### src/rtl/lcd_pkg.sv
// Shared LCD definitions: transmit FSM states, default timings at 100 MHz,
// and the HD44780 command bytes used by the init/text sequencer.
// Pure declarations; no logic or timing of its own.
package lcd_pkg;

  typedef enum logic [2:0] {
    IDLE,
    SETUP_HI,
    EN_HI,
    HOLD_HI,
    SETUP_LO,
    EN_LO,
    HOLD_LO
  } state_e;

  // Delay constants in clk cycles at 100 MHz.
  localparam int unsigned U400 = 40000;
  localparam int unsigned M1   = 100000;
  localparam int unsigned M2   = 200000;
  localparam int unsigned M30  = 3000000;

  localparam logic [7:0] CMD_CLEAR   = 8'h01;
  localparam logic [7:0] CMD_HOME    = 8'h02;
  localparam logic [7:0] CMD_ENTRY   = 8'h06;
  localparam logic [7:0] CMD_DISP_ON = 8'h0F;
  localparam logic [7:0] CMD_FS_4BIT = 8'h28;

  // Clear and home are the slow instructions that need the extended hold.
  function automatic logic needs_long_hold(input logic [7:0] b, input logic rs);
    return !rs && ((b == CMD_CLEAR) || (b == CMD_HOME));
  endfunction

endpackage

### src/rtl/lcd_byte_tx_if.sv
// Byte request channel from the LCD sequencer to the nibble transmitter.
// One byte moves per cycle where in_valid and in_ready are both high.
// The transmitter (slave) drives in_ready; the sequencer drives the rest.
interface lcd_byte_tx_if;
  logic       in_valid;
  logic       in_ready;
  logic [7:0] in_byte;
  logic       in_rs;
  logic       in_nibble_only;

  modport master (
    output in_valid, in_byte, in_rs, in_nibble_only,
    input  in_ready
  );

  modport slave (
    input  in_valid, in_byte, in_rs, in_nibble_only,
    output in_ready
  );
endinterface

### src/rtl/lcd_byte_tx.sv
// Purpose: send a byte (or a lone high nibble) to an HD44780 over its 4-bit bus with setup/enable/hold timing.
// Latency: pins driven the cycle after acceptance; occupies 2*(SETUP+EN+HOLD) cycles per byte (HOLD_LO may be LONG).
// Backpressure: in_ready only in IDLE outside reset; at least one IDLE cycle between transfers.
module lcd_byte_tx
  import lcd_pkg::*;
#(
  parameter int unsigned SETUP_CYC = U400,
  parameter int unsigned EN_CYC    = M1,
  parameter int unsigned HOLD_CYC  = U400,
  parameter int unsigned LONG_CYC  = M2,
  parameter int unsigned CNT_W     = 32
) (
  input  logic          clk,
  input  logic          rst,
  lcd_byte_tx_if.slave  up,
  output logic          busy,
  output logic [3:0]    lcd_data,
  output logic          lcd_rs,
  output logic          lcd_rw,
  output logic          lcd_en
);

  localparam logic [CNT_W-1:0] SETUP_LAST = CNT_W'(SETUP_CYC - 1);
  localparam logic [CNT_W-1:0] EN_LAST    = CNT_W'(EN_CYC - 1);
  localparam logic [CNT_W-1:0] HOLD_LAST  = CNT_W'(HOLD_CYC - 1);
  localparam logic [CNT_W-1:0] LONG_LAST  = CNT_W'(LONG_CYC - 1);
  localparam logic [CNT_W-1:0] CNT_ONE    = {{(CNT_W-1){1'b0}}, 1'b1};

  state_e           state_q, state_d;
  logic [CNT_W-1:0] cnt_q, cnt_d, cnt_last;
  logic [7:0]       byte_q, byte_d;
  logic             rs_q, rs_d;
  logic             nib_q, nib_d;
  logic [3:0]       data_q, data_d;
  logic             en_q, en_d;

  assign up.in_ready = (state_q == IDLE) && !rst;
  assign busy        = (state_q != IDLE);
  assign lcd_data    = data_q;
  assign lcd_rs      = rs_q;
  assign lcd_rw      = 1'b0;
  assign lcd_en      = en_q;

  // Next state, counter and pin values; pins are registered from the next state so they never glitch.
  always_comb begin
    state_d  = state_q;
    cnt_d    = cnt_q;
    byte_d   = byte_q;
    rs_d     = rs_q;
    nib_d    = nib_q;
    data_d   = data_q;
    cnt_last = '0;

    unique case (state_q)
      SETUP_HI, SETUP_LO: cnt_last = SETUP_LAST;
      EN_HI, EN_LO:       cnt_last = EN_LAST;
      HOLD_HI:            cnt_last = HOLD_LAST;
      HOLD_LO:            cnt_last = needs_long_hold(byte_q, rs_q) ? LONG_LAST : HOLD_LAST;
      default:            cnt_last = '0;
    endcase

    if (state_q == IDLE) begin
      if (up.in_valid) begin
        byte_d  = up.in_byte;
        rs_d    = up.in_rs;
        nib_d   = up.in_nibble_only;
        data_d  = up.in_byte[7:4];
        state_d = SETUP_HI;
        cnt_d   = '0;
      end
    end else if (cnt_q == cnt_last) begin
      cnt_d = '0;
      unique case (state_q)
        SETUP_HI: state_d = EN_HI;
        EN_HI:    state_d = HOLD_HI;
        HOLD_HI: begin
          if (nib_q) begin
            state_d = IDLE;
          end else begin
            state_d = SETUP_LO;
            data_d  = byte_q[3:0];
          end
        end
        SETUP_LO: state_d = EN_LO;
        EN_LO:    state_d = HOLD_LO;
        HOLD_LO:  state_d = IDLE;
        default:  state_d = IDLE;
      endcase
    end else begin
      cnt_d = cnt_q + CNT_ONE;
    end

    en_d = (state_d == EN_HI) || (state_d == EN_LO);
  end

  // State, counter, latched request and pin registers; reset drops any transfer in flight.
  always_ff @(posedge clk) begin
    if (rst) begin
      state_q <= IDLE;
      cnt_q   <= '0;
      byte_q  <= '0;
      rs_q    <= 1'b0;
      nib_q   <= 1'b0;
      data_q  <= '0;
      en_q    <= 1'b0;
    end else begin
      state_q <= state_d;
      cnt_q   <= cnt_d;
      byte_q  <= byte_d;
      rs_q    <= rs_d;
      nib_q   <= nib_d;
      data_q  <= data_d;
      en_q    <= en_d;
    end
  end

endmodule

### src/flat_wrapper.sv
// flat-port wrapper written by rule: the top's interface ports become plain ports
module lcd_byte_tx_flat import lcd_pkg::*;
#(
  parameter int unsigned SETUP_CYC = U400,
  parameter int unsigned EN_CYC    = M1,
  parameter int unsigned HOLD_CYC  = U400,
  parameter int unsigned LONG_CYC  = M2,
  parameter int unsigned CNT_W     = 32
)
  (clk, rst, busy, lcd_data, lcd_rs, lcd_rw, lcd_en, up_in_valid, up_in_byte, up_in_rs, up_in_nibble_only, up_in_ready);
  lcd_byte_tx_if up_i ();
  input  logic clk;
  input  logic rst;
  output logic busy;
  output logic [3:0] lcd_data;
  output logic lcd_rs;
  output logic lcd_rw;
  output logic lcd_en;
  input wire logic [$bits(up_i.in_valid)-1:0] up_in_valid;
  input wire logic [$bits(up_i.in_byte)-1:0] up_in_byte;
  input wire logic [$bits(up_i.in_rs)-1:0] up_in_rs;
  input wire logic [$bits(up_i.in_nibble_only)-1:0] up_in_nibble_only;
  output wire logic [$bits(up_i.in_ready)-1:0] up_in_ready;
  assign up_i.in_valid = up_in_valid;
  assign up_i.in_byte = up_in_byte;
  assign up_i.in_rs = up_in_rs;
  assign up_i.in_nibble_only = up_in_nibble_only;
  assign up_in_ready = up_i.in_ready;
  lcd_byte_tx #(.SETUP_CYC(SETUP_CYC), .EN_CYC(EN_CYC), .HOLD_CYC(HOLD_CYC), .LONG_CYC(LONG_CYC), .CNT_W(CNT_W)) u_core (.clk(clk), .rst(rst), .up(up_i), .busy(busy), .lcd_data(lcd_data), .lcd_rs(lcd_rs), .lcd_rw(lcd_rw), .lcd_en(lcd_en));
endmodule
### config.mk
export PLATFORM = ihp-sg13g2
export DESIGN_NAME = lcd_byte_tx_flat
export DESIGN_NICKNAME = d
export VERILOG_FILES = /design/src/rtl/lcd_pkg.sv /design/src/rtl/lcd_byte_tx_if.sv /design/src/rtl/lcd_byte_tx.sv /design/src/flat_wrapper.sv
export SDC_FILE = /design/constraint.sdc
export NUM_CORES = 1
export LEC_CHECK = 0
export ABC_AREA = 1
export BUFFER_PORTS_ARGS = -buffer_cell sg13g2_buf_2
export CORE_MARGIN = 17
export CORE_UTILIZATION = 60
export DETAILED_ROUTE_END_ITERATION = 10
export PLACE_DENSITY_LB_ADDON = 0.25
export SLEW_MARGIN = 10
export SYNTH_ARGS = -nofsm -noshare
export SYNTH_HDL_FRONTEND = slang
export SYNTH_SLANG_ARGS = --single-unit
### constraint.sdc
create_clock -name clk -period 2.2 [get_ports clk]
set_input_delay 0.22 -clock clk [delete_from_list [all_inputs] [get_ports clk]]
set_output_delay 0.22 -clock clk [all_outputs]
set_load 0.03 [all_outputs]
; ---- Word level (Yosys, flattened, before mapping)
; Index checks and enable logic that the tools add are counted.
[totals]
out_inout_bits = 9
wordCells = 50
input_bits = 13
regBits = 50
[classes]
add_sub_neg = 1
n_eq_ne = 13
mux = 15
reduce_logical = 14
[op_table]
columns = op, count
row1 = 2-to-1 mux 32 bit, 3
row2 = one-hot mux 32 bit (3 select lines), 1
row3 = adder 32 x 1 -> 32 bit (second input constant), 1
row4 = equality test 32 bit, 1
row5 = 2-to-1 mux 4 bit, 5
row6 = 2-to-1 mux 18 bit, 1
row7 = one-hot mux 3 bit (5 select lines), 1
row8 = equality test 3 bit (second input constant), 4
row9 = 2-to-1 mux 3 bit, 4
row10 = equality test 3 x 2 -> 1 bit (second input constant), 3
row11 = equality test 8 x 1 -> 1 bit (second input constant), 1
row12 = equality test 8 x 2 -> 1 bit (second input constant), 1
row13 = inequality test 2 bit (second input constant), 2
row14 = AND reduction 4 bit, 1
row15 = nonzero test 2 bit, 2
row16 = equality test 3 x 1 -> 1 bit (second input constant), 1
row17 = logical NOT 3 bit, 1
row18 = nonzero test 3 bit, 1
row19 = OR reduction 3 bit, 1
row20 = logical AND 1 bit, 2
row21 = logical NOT 1 bit, 2
row22 = logical OR 1 bit, 2
row23 = AND reduction 2 bit, 1
row24 = OR reduction 2 bit, 1

; ---- Depth between registers and ports, before layout
; Gate-level depths: netlist of run 1.
[depth]
ltp_word = 10
depth_mapped = 16
depth_no_buf = 15

; ---- Worst setup path after synthesis of run 1
; No wires, ideal clock.
[synth_path]
path_kind = register to register
from = register u_core.cnt_q[1]
to = register u_core.cnt_q[23]
path_slack_ns = 0.507
setup_time_ns = 0.123
n_path_buf = 0
t_arrival_ns = 1.570
required_time_ns = 2.077
path_stages_with_launch = 14
period_less_slack_ns = 1.693
path_cell_list = dfrbpq_1 nand3_1 nor3_2 nand4_1 nor3_2 nand4_1 nor3_2 nand2_2 nor2_2 nand2b_2 nor2_2 nand4_1 nand2_1 a21oi_1
[synth_via]
elab_chain_cells = 3
word_cells_on_any_way = 4
cone_classes = add/sub: 1 / eq/ne: 1 / mux: 2
[synth_rtl]
columns = element, line_no
row1 = "start, declared", lcd_byte_tx.sv:30  ; logic [CNT_W-1:0] cnt_q, cnt_d, cnt_last;
row2 = "start signal, assigned", lcd_byte_tx.sv:108  ; cnt_q <= cnt_d;
row3 = adder 32 x 1 -> 32 bit or equality test 32 bit (tied branches), "lcd_byte_tx.sv:90, lcd_byte_tx.sv:71"
row4 = 2-to-1 mux 32 bit (*), lcd_byte_tx.sv:71  ; end else if (cnt_q == cnt_last) begin
row5 = 2-to-1 mux 32 bit (*), lcd_byte_tx.sv:62  ; if (state_q == IDLE) begin
; Every way passes the cells marked *; elsewhere a longest branch is shown, timed or not.
; A chain may end at the register's enable or synchronous reset.

; ---- Worst setup path after layout of run 1
[layout_path]
from = register u_core.cnt_q[1]
to = register u_core.cnt_q[24]
; The elaborated chain is that of the path after synthesis.

==> impl_summary.txt, run 1 <==
----------------------------------------------------
[Status]
  Status ... completed

[Detailed routing]
  Routed length per placed instance ... 19.1 um
  Number of nets with antenna violations after routing ... 0
  Vias per std cell ... about 5.6
  Drt initial violations ... between 150 and 200
  DR pass1 iterations ... 4
  DRC viols ... 0
  Routed via count ... about 2600
  Total Wirelength ... 8840 um

[STA]
  Post-Route Setup TNS ... 0 ns
  Max-fanout violation count ... 0
  Final count of pins violating max slew ... 0
  Slew margin rel. ... 0.869
  Actual slew at the worst max-slew pin ... between 0.3 and 0.4 ns
  Clock tree skew after final layout ... 0.00672 ns
  Maximum operating frequency ... 504 MHz
  Finish-stage setup viols ... 0
  Post-route minimum period ... just under 2 ns
  Unrepaired setup endpoints after global routing ... false
  Hold violation total from the final report ... 0
  Setup ws final ... roughly 0.22 ns
  Final Cycle Share ... 0.901

[Worst setup path]
  Register-to-register setup slack ... between 0.2 and 0.25 ns
  Crit path DAT ... between 2 and 2.5 ns
  Critical R2R Launch ... u_core.cnt_q[1]
  Worst setup EP type ... flip-flop
  Reg2Reg Depth ... 14
  Required time at the worst-slack endpoint ... roughly 2.3 ns
  Critical path launch point type ... flip-flop
  Highest fanout seen on the critical path ... 4
  Endpoint of the worst register-to-register path ... u_core.cnt_q[24]
  Type of the setup path with the least slack ... flip-flop to flip-flop

[Die]
  Effective utilization at floorplan ... 0.642
  Vert. Die Dim ... approximately 130 um
  Core region area ... roughly 8000 um2
  Site row count ... 23
  Width of the chip ... between 100 and 150 um
  Num ports ... 22
  Die area ... 16000 um2
  Number of well taps ... 0

[CTS]
  Register clock-pin slew on the reported worst setup and hold paths ... 0.05 ns
  CTS tree ... built
  Source-to-sink clock delay at the later pin of the worst-skew pair ... ~0.23 ns
  Clock root cell ... sg13g2_buf_4
  Post-CTS Hold Fix Bufs ... 0
  Num CTS Buffers ... 9
  Clock Sinks ... 50
  Level count of the clock H-tree ... 3
  Resize count post-CTS ... 0
  Number of post-CTS setup repair buffers ... 0
  Maximum root-to-sink buffer count ... 2

[Global routing]
  Residual overflow from global routing ... 0
  Largest net degree at the start of global routing ... 9
  Number of antenna violations at the first check in global routing ... 0
  Gr usage total ... 0.0795
  Via count of the first global-routing pass ... 2538
  Wire length of the first global-routing pass ... 14600 um

[Layout]
  # nets final ... ~470
  Number of antenna cells inserted ... 0
  Highest-count cells in the layout ignoring fill and taps ... sg13g2_nand2_1 (70), sg13g2_inv_1 (52), sg13g2_dfrbpq_1 (50), sg13g2_tiehi (50), sg13g2_a21oi_1 (44)
  Most frequent standard cell in the layout excluding fill and tap cells ... sg13g2_nand2_1
  Fraction of layout cells with a size suffix above 1 ... 0.0972
  Signed area change from the synthesized netlist to the final layout ... 15.2%

[Placed design]
  Placed wire-length estimate after detailed placement ... approximately 7000 um
  Place WS ... 0.167 ns
  Routability cong. ... around 0.47
  Number of port buffers ... 20

[Pwr]
  Pwr Density ... roughly 370 nW/um2
  Leakage power figure ... ~150 nW
  VDD IR max ... 3.40 mV

[Yosys]
  Sequential cell area fraction in the yosys report ... 0.479
  Synthesized area divided by synthesized cell count ... roughly 14 um2
  Library cell occupying the most area in the post-synthesis netlist ... sg13g2_dfrbpq_1
  Cell Area, Synth ... 5120 um2
  Cells after synthesis ... 369
  Cell types with the largest area share after synthesis ... sg13g2_dfrbpq_1 (48%), sg13g2_nand2_1 (9.9%), sg13g2_a21oi_1 (7.8%)
  Unique cell type count in the Yosys netlist ... 27
  Yosys top cell area share ... 0.479
  Yosys Warn Count ... 1
  Post-synthesis sequential element count ... 50

[Worst hold path]
  Min-Delay Path Class ... input pin to flip-flop
  Worst hold stages ... 3
  Hold Path End ... u_core.byte_q[1]
  Beginning of the worst hold path ... up_in_byte[1]

[Flow run]
  Number of maximum-capacitance violations ... 0

----------------------------------------------------
==> layout make-up <==
cell class              count  area [um2]
tie cells                  51         370
clock buffers               9         131
clock inverters             6        32.7
fillers                   389        2080
flip-flops and latches     50        2450
multi-input cells         261        2330
inverters                  47         258
repair buffers             39         323
==> where the power goes <==
group	switching, mW	internal, mW	total (mW)
clock	0.203	0.159	0.362
sequential	0.0354	1.33	1.36
combinational	0.324	0.148	0.472
total	0.562	1.63	2.20
==> worst max path at each step <==
stage                               start               end  slack, ns  cells past startpoint
final                     u_core.cnt_q[1]  u_core.cnt_q[24]       0.22                     14
after global routing      u_core.cnt_q[1]  u_core.cnt_q[24]       0.03                     14
after CTS                 u_core.cnt_q[1]  u_core.cnt_q[24]       0.14                     12
after floorplan           u_core.cnt_q[1]  u_core.cnt_q[23]       0.51                     13
after global placement    u_core.cnt_q[1]  u_core.cnt_q[23]       0.22                     13
after detailed placement  u_core.cnt_q[1]  u_core.cnt_q[24]       0.17                     12
==> through the flow <==
| stage | cell area, um2 | utilization | cells | hold WS, ns | total power, mW |
|---|---|---|---|---|---|
| 2_1_floorplan | 5470 | - | 418 | 0.268 | 1.69 |
| 3_3_place_gp | 5690 | 0.714 | 443 | 0.279 | 1.84 |
| 3_5_place_dp | 5690 | 0.714 | 443 | 0.284 | 1.85 |
| 4_1_cts | 5850 | 0.734 | 458 | 0.156 | 2.21 |
| 5_1_grt | 5890 | 0.739 | 463 | 0.152 | 2.31 |
| 6_report | 5890 | 0.739 | 463 | 0.168 | 2.20 |
==> synth_stat cells <==
library cell,instances
sg13g2_a21o_1,2
sg13g2_a21oi_1,44
sg13g2_a221oi_1,1
sg13g2_a22oi_1,2
sg13g2_and2_1,3
sg13g2_buf_1,9
sg13g2_dfrbpq_1,50
sg13g2_inv_1,46
sg13g2_inv_2,1
sg13g2_nand2_1,70
sg13g2_nand2_2,1
sg13g2_nand2b_1,7
sg13g2_nand2b_2,2
sg13g2_nand3_1,20
sg13g2_nand3b_1,3
sg13g2_nand4_1,8
sg13g2_nor2_1,32
sg13g2_nor2_2,3
sg13g2_nor2b_1,4
sg13g2_nor3_1,8
sg13g2_nor3_2,7
sg13g2_nor4_1,5
sg13g2_o21ai_1,34
sg13g2_tiehi,1
sg13g2_tielo,1
sg13g2_xnor2_1,4
sg13g2_xor2_1,1
==> cell families (layout without fill, tap and decap cells) <==
kind of cell              Yosys count  after routing  synth area share
AOI/OAI and AO/OA                  83             83             0.150
DFF                                50             50             0.479
other                               2             51           0.00284
and+or+nand+nor                   173            173             0.291
xor gates and xnor gates            5              5            0.0142
buffers and inverters              56            101            0.0631
==> per-layer routing <==
layer	part of all wire	wire, um	vias to the layer above	GRT usage
Metal4	0.054	481	2	0.00267
Metal2	0.51	4550	1109	0.205
Metal5	0.0021	19	-	0
Metal1	-	-	1390	-
Metal3	0.43	3790	84	0.120
==> sequential cells by signal (all words and copies together), names as in the netlist <==
signal           flops
u_core.cnt_q        32
u_core.lcd_data      4
u_core.lcd_rs        1
u_core.state_q       3
u_core.nib_q         1
u_core.lcd_en        1
u_core.byte_q        8
==> critical path, stage by stage, from the launching register on <==
cell,delay (ns)
sg13g2_dfrbpq_1,0.21
sg13g2_nand3_1,0.19
sg13g2_nor3_2,0.17
sg13g2_nand4_1,0.14
sg13g2_buf_2,0.12
sg13g2_nor3_2,0.09
sg13g2_nand4_1,0.11
sg13g2_buf_2,0.12
sg13g2_nor3_2,0.12
sg13g2_nand2_2,0.08
sg13g2_nor2_2,0.08
sg13g2_nand2b_2,0.08
sg13g2_nor2_2,0.10
sg13g2_nand4_1,0.15
sg13g2_a21oi_1,0.10
(Power assumes the default switching activity.)
==> inputs of run 2 (changes only) <==
--- a/config.mk
+++ b/config.mk
@@ -8,7 +8,7 @@
 export ABC_AREA = 1
 export BUFFER_PORTS_ARGS = -buffer_cell sg13g2_buf_2
 export CORE_MARGIN = 17
-export CORE_UTILIZATION = 60
+export CORE_UTILIZATION = 45
 export DETAILED_ROUTE_END_ITERATION = 10
 export PLACE_DENSITY_LB_ADDON = 0.25
 export SLEW_MARGIN = 10
==> impl_summary.txt, run 2 (same netlist as run 1, synthesis figures left out) <==
----------------------------------------------------
[Status]
  Status ... completed

[Worst setup path]
  Largest stage delay on the critical path ... 0.22 ns (about the same)
  CP cell instances ... nand3_1, nor3_2, nand4_1, buf_2, nor3_2, nand4_1, nor3_2, nand2_2, nor2_2, nand2b_2, nor2_2, nand4_1, a21oi_1
  Type of the setup path with the least slack ... flip-flop to flip-flop
  Cell with the largest stage delay on the worst path ... sg13g2_dfrbpq_1
  Critical R2R Launch ... u_core.cnt_q[0]
  Total buffers and inverters traversed by the critical path ... 1 (-1)
  Crit path DAT ... 2.08 ns (about the same)
  Reg2Reg Depth ... 13 (-1)
  Endpoint of the worst register-to-register path ... u_core.cnt_q[24]
  Register-to-register setup slack ... 0.22 ns (about the same)
  Required time at the worst-slack endpoint ... 2.30 ns (about the same)
  Critical path launch point type ... flip-flop
  Crit path max-delay family ... simple AND/OR/NAND/NOR gates
  Highest fanout seen on the critical path ... 4 (unchanged)
  Worst setup EP type ... flip-flop

[STA]
  Slew margin rel. ... 0.905 (+0.0357)
  Finish-stage setup viols ... 0 (unchanged)
  Hold violation total from the final report ... 0 (unchanged)
  Post-Route Setup TNS ... 0 ns (unchanged)
  Clock tree skew after final layout ... 0.00737 ns (+0.000651 ns)
  Post-route minimum period ... 1.98 ns (-0.00323 ns)
  Max-fanout violation count ... 0 (unchanged)
  Maximum operating frequency ... 505 MHz (+0.16%)
  Worst-case hold slack ... 0.157 ns (-0.0106 ns)
  Final count of pins violating max slew ... 0 (unchanged)
  Actual slew at the worst max-slew pin ... 0.238 ns (-0.0896 ns)
  Final Cycle Share ... 0.900 (-0.00147)

[Detailed routing]
  Metal3 WL ... 4210 um (+11%)
  Number of nets with antenna violations after routing ... 0 (unchanged)
  DRC viols ... 0 (unchanged)
  Metal4 Routed Length ... 310 um (-36%)
  Total Wirelength ... 8980 um (+1.6%)
  Routed via count ... 2568 (-0.66%)
  Drt initial violations ... 132 (-27%)
  DR pass1 iterations ... 4 (unchanged)
  Vias per std cell ... 5.56 (-0.44%)
  DRT Metal2 WL ... 4460 um (-2.0%)
  Routed length per placed instance ... 19.4 um (+1.9%)

[CTS]
  Level count of the clock H-tree ... 3 (unchanged)
  Clock root cell ... sg13g2_buf_4
  Clock Sinks ... 50 (unchanged)
  Num CTS Buffers ... 9 (unchanged)
  CTS tree ... built
  Register clock-pin slew on the reported worst setup and hold paths ... 0.05 ns (about the same)
  Maximum root-to-sink buffer count ... 2 (unchanged)
  Source-to-sink clock delay at the later pin of the worst-skew pair ... 0.23 ns (about the same)

[Pwr]
  Pwr Density ... 373 nW/um2 (+0.13%)
  Leakage power figure ... 324 nW (+110%)
  Internal power contribution ... 1.63 mW (about the same)
  Clk pwr share ... 0.164 (about the same)
  Sequential Power Share ... 0.620 (about the same)
  VDD IR max ... 6.78 mV (+99%)
  Net switching power of the design ... 563 uW (about the same)
  Gate power share ... 0.215 (about the same)
  Switching share of power ... 0.256 (about the same)

[Layout]
  Number of fillers in the final layout ... 637 (+64%)
  Most frequent standard cell in the layout excluding fill and tap cells ... sg13g2_nand2_1
  # nets final ... 471 (-0.21%)
  Flip-flop count of the largest register, all copies and words added ... 32 (unchanged)
  Post-route standard cell area excluding fillers ... 5880 um2 (-0.15%)
  Fraction of layout cells with a size suffix above 1 ... 0.0952 (-0.00195)
  Final non-filler cell total ... 462 (-0.22%)
  Signed area change from the synthesized netlist to the final layout ... 15.0%
  Highest-count cells in the layout ignoring fill and taps ... sg13g2_nand2_1 (70), sg13g2_inv_1 (52), sg13g2_dfrbpq_1 (50), sg13g2_tiehi (50), sg13g2_a21oi_1 (44)
  Register with the most flip-flops ... u_core.cnt_q
  Number of antenna cells inserted ... 0 (unchanged)

[Worst hold path]
  Hold Path End ... u_core.lcd_rs
  Min-Delay Path Class ... input pin to flip-flop
  Worst hold stages ... 3 (unchanged)
  Beginning of the worst hold path ... up_in_rs

[Placed design]
  Number of port buffers ... 20 (unchanged)
  Routability cong. ... 0.489 (+3.5%)
  Standard cell area after detailed placement ... 5700 um2 (+0.13%)
  Placed wire-length estimate after detailed placement ... 7120 um (+4.4%)
  Number of instances in the placed design ... 444 (+0.23%)

[Die]
  Effective utilization at floorplan ... 0.473 (-0.169)
  Site row count ... 27 (+17%)
  Number of well taps ... 0 (unchanged)
  Core region area ... 10800 um2 (+36%)
  Vert. Die Dim ... 141 um (+11%)
  Width of the chip ... 141 um (+11%)
  Num ports ... 22 (unchanged)
  Die area ... 19800 um2 (+24%)

[Global routing]
  Number of antenna violations at the first check in global routing ... 0 (unchanged)
  Residual overflow from global routing ... 0 (unchanged)
  Gr usage total ... 0.0663 (-0.0132)
  Via count of the first global-routing pass ... 2586 (+1.9%)
  Largest net degree at the start of global routing ... 9 (unchanged)
  Wire length of the first global-routing pass ... 15000 um (+2.3%)

[Flow run]
  Number of maximum-capacitance violations ... 0 (unchanged)

----------------------------------------------------
## run 2: how the worst max path moves through the flow
stage               startpoint          endpoint  slack [ns]  cells past startpoint
6_report       u_core.cnt_q[0]  u_core.cnt_q[24]        0.22                     13
5_1_grt        u_core.cnt_q[0]  u_core.cnt_q[24]       -0.01                     13
4_1_cts        u_core.cnt_q[0]  u_core.cnt_q[24]        0.15                     12
3_5_place_dp   u_core.cnt_q[1]  u_core.cnt_q[24]        0.16                     12
3_3_place_gp   u_core.cnt_q[1]  u_core.cnt_q[23]        0.34                     13
2_1_floorplan  u_core.cnt_q[1]  u_core.cnt_q[23]        0.51                     13
## run 2: power groups by stage
stage / Sequential (mW) / Combinational, mW / Clock (mW)
2_1_floorplan: 1.40 / 0.297 / 0
3_3_place_gp: 1.38 / 0.466 / 0
3_5_place_dp: 1.38 / 0.473 / 0
4_1_cts: 1.36 / 0.476 / 0.378
5_1_grt: 1.36 / 0.539 / 0.414
6_report: 1.36 / 0.472 / 0.361
## run 2: routing by layer
| layer | share of wire | track usage |
|---|---|---|
| Metal4 | 0.035 | 0 |
| Metal5 | 0 | 0 |
| Metal2 | 0.50 | 0.161 |
| Metal3 | 0.47 | 0.110 |
## run 2: what timing repair did
action | 4_1_cts | 5_1_grt
setup buffers | 0 | 3
resized for setup | 0 | 0
endpoints found under the setup margin | 0 | 5
hold buffers | 0 | 0
## run 2: area by class of cell
| type | instances | area (um2) | share of cell area |
|---|---|---|---|
| Tie cell | 51 | 370 | 0.0629 |
| Clock buffer | 9 | 131 | 0.0222 |
| Inverter | 47 | 258 | 0.0438 |
| Multi-Input combinational cell | 261 | 2330 | 0.396 |
| Clock inverter | 6 | 32.7 | 0.00555 |
| Timing Repair Buffer | 38 | 314 | 0.0533 |
| Sequential cell | 50 | 2450 | 0.416 |
## run 2: worst min-delay path, delay by kind of cell
family | cells | cell delay [ns]
AO/OA/AOI/OAI | 1 | 0.05
buffers and inverters | 2 | 0.09
## run 2: through the flow
stage / worst slack, ns / util / power (mW)
after floorplan: 0.507 / - / 1.69
after global placement: 0.344 / 0.526 / 1.84
after detailed placement: 0.164 / 0.526 / 1.85
after CTS: 0.148 / 0.541 / 2.22
after global routing: -0.0119 / 0.543 / 2.32
final: 0.220 / 0.543 / 2.19
==> inputs of run 3 (changes only) <==
--- a/config.mk
+++ b/config.mk
@@ -5,7 +5,6 @@
 export SDC_FILE = /design/constraint.sdc
 export NUM_CORES = 1
 export LEC_CHECK = 0
-export ABC_AREA = 1
 export BUFFER_PORTS_ARGS = -buffer_cell sg13g2_buf_2
 export CORE_MARGIN = 17
 export CORE_UTILIZATION = 45
@@ -15,3 +14,4 @@
 export SYNTH_ARGS = -nofsm -noshare
 export SYNTH_HDL_FRONTEND = slang
 export SYNTH_SLANG_ARGS = --single-unit
+export TNS_END_PERCENT = 10
==> impl_summary.txt, run 3 <==
----------------------------------------------------
[Status]
  Status ... completed

[Layout]
  Number of antenna cells inserted ... 0 (unchanged)
  Number of fillers in the final layout ... 686 (+7.7%)
  Flip-flop count of the largest register, all copies and words added ... 32 (unchanged)
  Post-route standard cell area excluding fillers ... 6170 um2 (+4.8%)
  Fraction of layout cells with a size suffix above 1 ... 0.0891 (-0.00611)
  Post-Route Utilization ... 0.530 (-0.0135)
  Highest-count cells in the layout ignoring fill and taps ... sg13g2_nand2_1 (61), sg13g2_dfrbpq_1 (50), sg13g2_tiehi (50)
  Signed area change from the synthesized netlist to the final layout ... 12.6%
  # nets final ... 469 (-0.42%)
  Area used by multi-input combinational logic ... 2730 um2 (+17%)
  Area taken by flip-flops and latches ... 2450 um2 (unchanged)
  Register with the most flip-flops ... u_core.cnt_q
  Most frequent standard cell in the layout excluding fill and tap cells ... sg13g2_nand2_1

[CTS]
  Resize count post-CTS ... 0 (unchanged)
  CTS tree ... built
  Clock Sinks ... 50 (unchanged)
  Maximum root-to-sink buffer count ... 2 (unchanged)
  Post-CTS Hold Fix Bufs ... 0 (unchanged)
  Register clock-pin slew on the reported worst setup and hold paths ... 0.05 ns (about the same)
  Level count of the clock H-tree ... 3 (unchanged)
  Clock root cell ... sg13g2_buf_4
  Num CTS Buffers ... 9 (unchanged)
  Source-to-sink clock delay at the later pin of the worst-skew pair ... 0.24 ns (about the same)
  Number of post-CTS setup repair buffers ... 0 (unchanged)

[Yosys]
  Simple-gate share of the synthesized area ... 0.305 (+0.0144)
  Cell with the most instances after synthesis ... sg13g2_nand2_1
  Area share of xor/xnor cells in the synthesized design ... 0.0239 (+0.00967)
  Cells after synthesis ... 369 (unchanged)
  Synthesized area divided by synthesized cell count ... 14.8 um2 (+7.0%)
  Unique cell type count in the Yosys netlist ... 35 (+30%)
  Ranking of synthesized cells by instance count ... sg13g2_nand2_1 (61), sg13g2_dfrbpq_1 (50), sg13g2_a21oi_1 (41), sg13g2_nor2_1 (26), sg13g2_o21ai_1 (24)
  Cell Area, Synth ... 5480 um2 (+7.0%)
  Cell types with the largest area share after synthesis ... sg13g2_dfrbpq_1 (45%), sg13g2_nand2_1 (8.1%), sg13g2_a21oi_1 (6.8%)
  Post-synthesis sequential element count ... 50 (unchanged)
  Yosys top cell area share ... 0.447 (-0.0314)
  Top_reg_cell synth ... sg13g2_dfrbpq_1
  Library cell occupying the most area in the post-synthesis netlist ... sg13g2_dfrbpq_1
  Sequential cell area fraction in the yosys report ... 0.447 (-0.0314)
  Main combinational cell family by area after synthesis ... simple AND/OR/NAND/NOR gates
  Post-synthesis compound-gate area fraction ... 0.139 (-0.0115)
  Yosys Warn Count ... 1 (unchanged)
  Portion of netlist area occupied by mux cells ... 0.0302 (+0.0302)

[Die]
  Vert. Die Dim ... 144 um (+2.6%)
  Site row count ... 28 (+3.7%)
  Die area ... 20800 um2 (+5.3%)
  Core region area ... 11600 um2 (+7.5%)
  Effective utilization at floorplan ... 0.471 (-0.00192)
  Width of the chip ... 144 um (+2.6%)
  Num ports ... 22 (unchanged)
  Number of well taps ... 0 (unchanged)

[Worst setup path]
  Required time at the worst-slack endpoint ... 2.32 ns (+0.02 ns)
  First element of the critical path ... u_core.cnt_q[0]
  Endpoint of the worst register-to-register path ... u_core.cnt_q[23]
  Worst setup endpoint ... u_core.cnt_q[23]
  Critical R2R Launch ... u_core.cnt_q[0]
  Register-to-register setup slack ... 0.29 ns (+0.07 ns)
  Reg2Reg Depth ... 8 (-5)
  Crit path DAT ... 2.03 ns (-0.05 ns)
  Highest fanout seen on the critical path ... 7 (+3)
  Critical path launch point type ... flip-flop
  Worst setup EP type ... flip-flop
  Type of the setup path with the least slack ... flip-flop to flip-flop

[Placed design]
  Placed wire-length estimate after detailed placement ... 7530 um (+5.7%)
  Number of port buffers ... 20 (unchanged)
  Standard cell area after detailed placement ... 6000 um2 (+5.4%)
  Routability cong. ... 0.446 (-8.9%)

[Detailed routing]
  Number of nets with antenna violations after routing ... 0 (unchanged)
  Total Wirelength ... 9850 um (+9.6%)
  DRT Metal2 WL ... 5210 um (+17%)
  Vias per std cell ... 5.88 (+5.8%)
  Routed length per placed instance ... 21.4 um (+10%)
  Metal3 WL ... 4220 um (+0.21%)
  Metal4 Routed Length ... 417 um (+35%)
  Routed via count ... 2705 (+5.3%)
  DR pass1 iterations ... 4 (unchanged)
  Drt initial violations ... 148 (+12%)
  DRC viols ... 0 (unchanged)
  Highest routed metal layer ... Metal4

[Pwr]
  Leakage power figure ... 360 nW (+11%)
  Switching share of power ... 0.261 (+0.00502)
  VDD IR max ... 10.9 mV (+61%)
  Gate power share ... 0.234 (+0.019)
  Sequential Power Share ... 0.597 (-0.023)
  Pwr Density ... 361 nW/um2 (-3.2%)
  Net switching power of the design ... 582 uW (+3.4%)
  Internal power contribution ... 1.64 mW (+0.73%)
  Clk pwr share ... 0.170 (+0.006)
  PnR Total Power ... 2.23 mW (+1.4%)

[STA]
  Slew margin rel. ... 0.876 (-0.0290)
  Actual slew at the worst max-slew pin ... 0.310 ns (+0.0726 ns)
  Max-fanout violation count ... 0 (unchanged)
  Hold violation total from the final report ... 0 (unchanged)
  Worst-case hold slack ... 0.134 ns (-0.0230 ns)
  Clock tree skew after final layout ... 0.0112 ns (+0.00387 ns)
  Maximum operating frequency ... 522 MHz (+3.4%)
  Unrepaired setup endpoints after global routing ... false
  Post-route minimum period ... 1.91 ns (-0.0653 ns)
  Post-Route Setup TNS ... 0 ns (unchanged)
  Final Cycle Share ... 0.870 (-0.0297)
  Final count of pins violating max slew ... 0 (unchanged)
  Finish-stage setup viols ... 0 (unchanged)

[Flow run]
  Number of maximum-capacitance violations ... 0 (unchanged)

[Global routing]
  Largest net degree at the start of global routing ... 9 (unchanged)
  Wire length of the first global-routing pass ... 16100 um (+7.9%)
  Number of antenna violations at the first check in global routing ... 0 (unchanged)
  Residual overflow from global routing ... 0 (unchanged)
  Gr usage total ... 0.0671 (+0.000818)
  Via count of the first global-routing pass ... 2665 (+3.1%)

[Worst hold path]
  Min-Delay Path Class ... input pin to flip-flop

----------------------------------------------------
## run 3: cell types whose count changed after synthesis, moves of 5 or more
cell,before,now
sg13g2_mux2_1,0,8
sg13g2_xor2_1,1,8
sg13g2_nand4_1,8,13
sg13g2_nor2_1,32,26
sg13g2_o21ai_1,34,24
sg13g2_or2_1,0,7
sg13g2_and3_1,0,5
sg13g2_inv_1,46,14
sg13g2_nand2_1,70,61
sg13g2_and2_1,3,10
sg13g2_nor3_2,7,1
sg13g2_nand3b_1,3,9
## run 3: power groups by stage
stage / combinational [mW] / clock [mW] / sequential, mW
finish: 0.520 / 0.377 / 1.33
global route: 0.585 / 0.425 / 1.33
CTS: 0.520 / 0.392 / 1.33
detailed placement: 0.517 / 0 / 1.35
global placement: 0.510 / 0 / 1.35
floorplan: 0.396 / 0 / 1.36
## run 3: area by class of cell
class | count | share of cell area
clock buffer | 9 | 0.0212
clock inverter | 6 | 0.00530
tie | 51 | 0.0600
inverter | 15 | 0.0135
sequential | 50 | 0.397
timing repair buffer | 46 | 0.0603
multi-input combinational | 283 | 0.442
## run 3: metal layers
layer | GRT usage | up-vias
Metal5 | 0 | -
Metal4 | 0.000219 | 0
Metal3 | 0.0987 | 64
Metal2 | 0.180 | 1203
Metal1 | - | 1438
## run 3: worst max-delay path, cell delays in order, from the launching register on
cell,delay (ns)
sg13g2_dfrbpq_1,0.26
sg13g2_and3_2,0.18
sg13g2_nand4_1,0.27
sg13g2_nor4_2,0.31
sg13g2_and2_1,0.17
sg13g2_and4_2,0.24
sg13g2_nand4_1,0.16
sg13g2_or2_1,0.14
sg13g2_a21oi_2,0.06
## run 3: cell families (layout without fill, tap and decap cells)
logic type / Yosys count / in the layout
AOI/OAI and AO/OA: 78 / 78
muxes: 9 / 9
and+or+nand+nor: 187 / 187
DFF: 50 / 50
xor gates and xnor gates: 9 / 9
buffers and inverters: 34 / 76
other: 2 / 51
## run 3: how the worst min path moves through the flow
stage,start,endpoint,slack (ns),cells past startpoint
finish,rst,u_core.cnt_q[2],0.13,2
floorplan,u_core.cnt_q[24],u_core.cnt_q[24],0.28,2
detailed placement,u_core.byte_q[7],u_core.byte_q[7],0.30,2
global placement,u_core.byte_q[4],u_core.byte_q[4],0.29,2
CTS,rst,u_core.cnt_q[2],0.11,2
global route,rst,u_core.cnt_q[2],0.11,2
## run 3: stage by stage
stage	worst slack, ns	std cells
floorplan	0.594	418
global placement	0.357	445
detailed placement	0.322	445
CTS	0.294	460
global route	0.133	460
finish	0.285	460
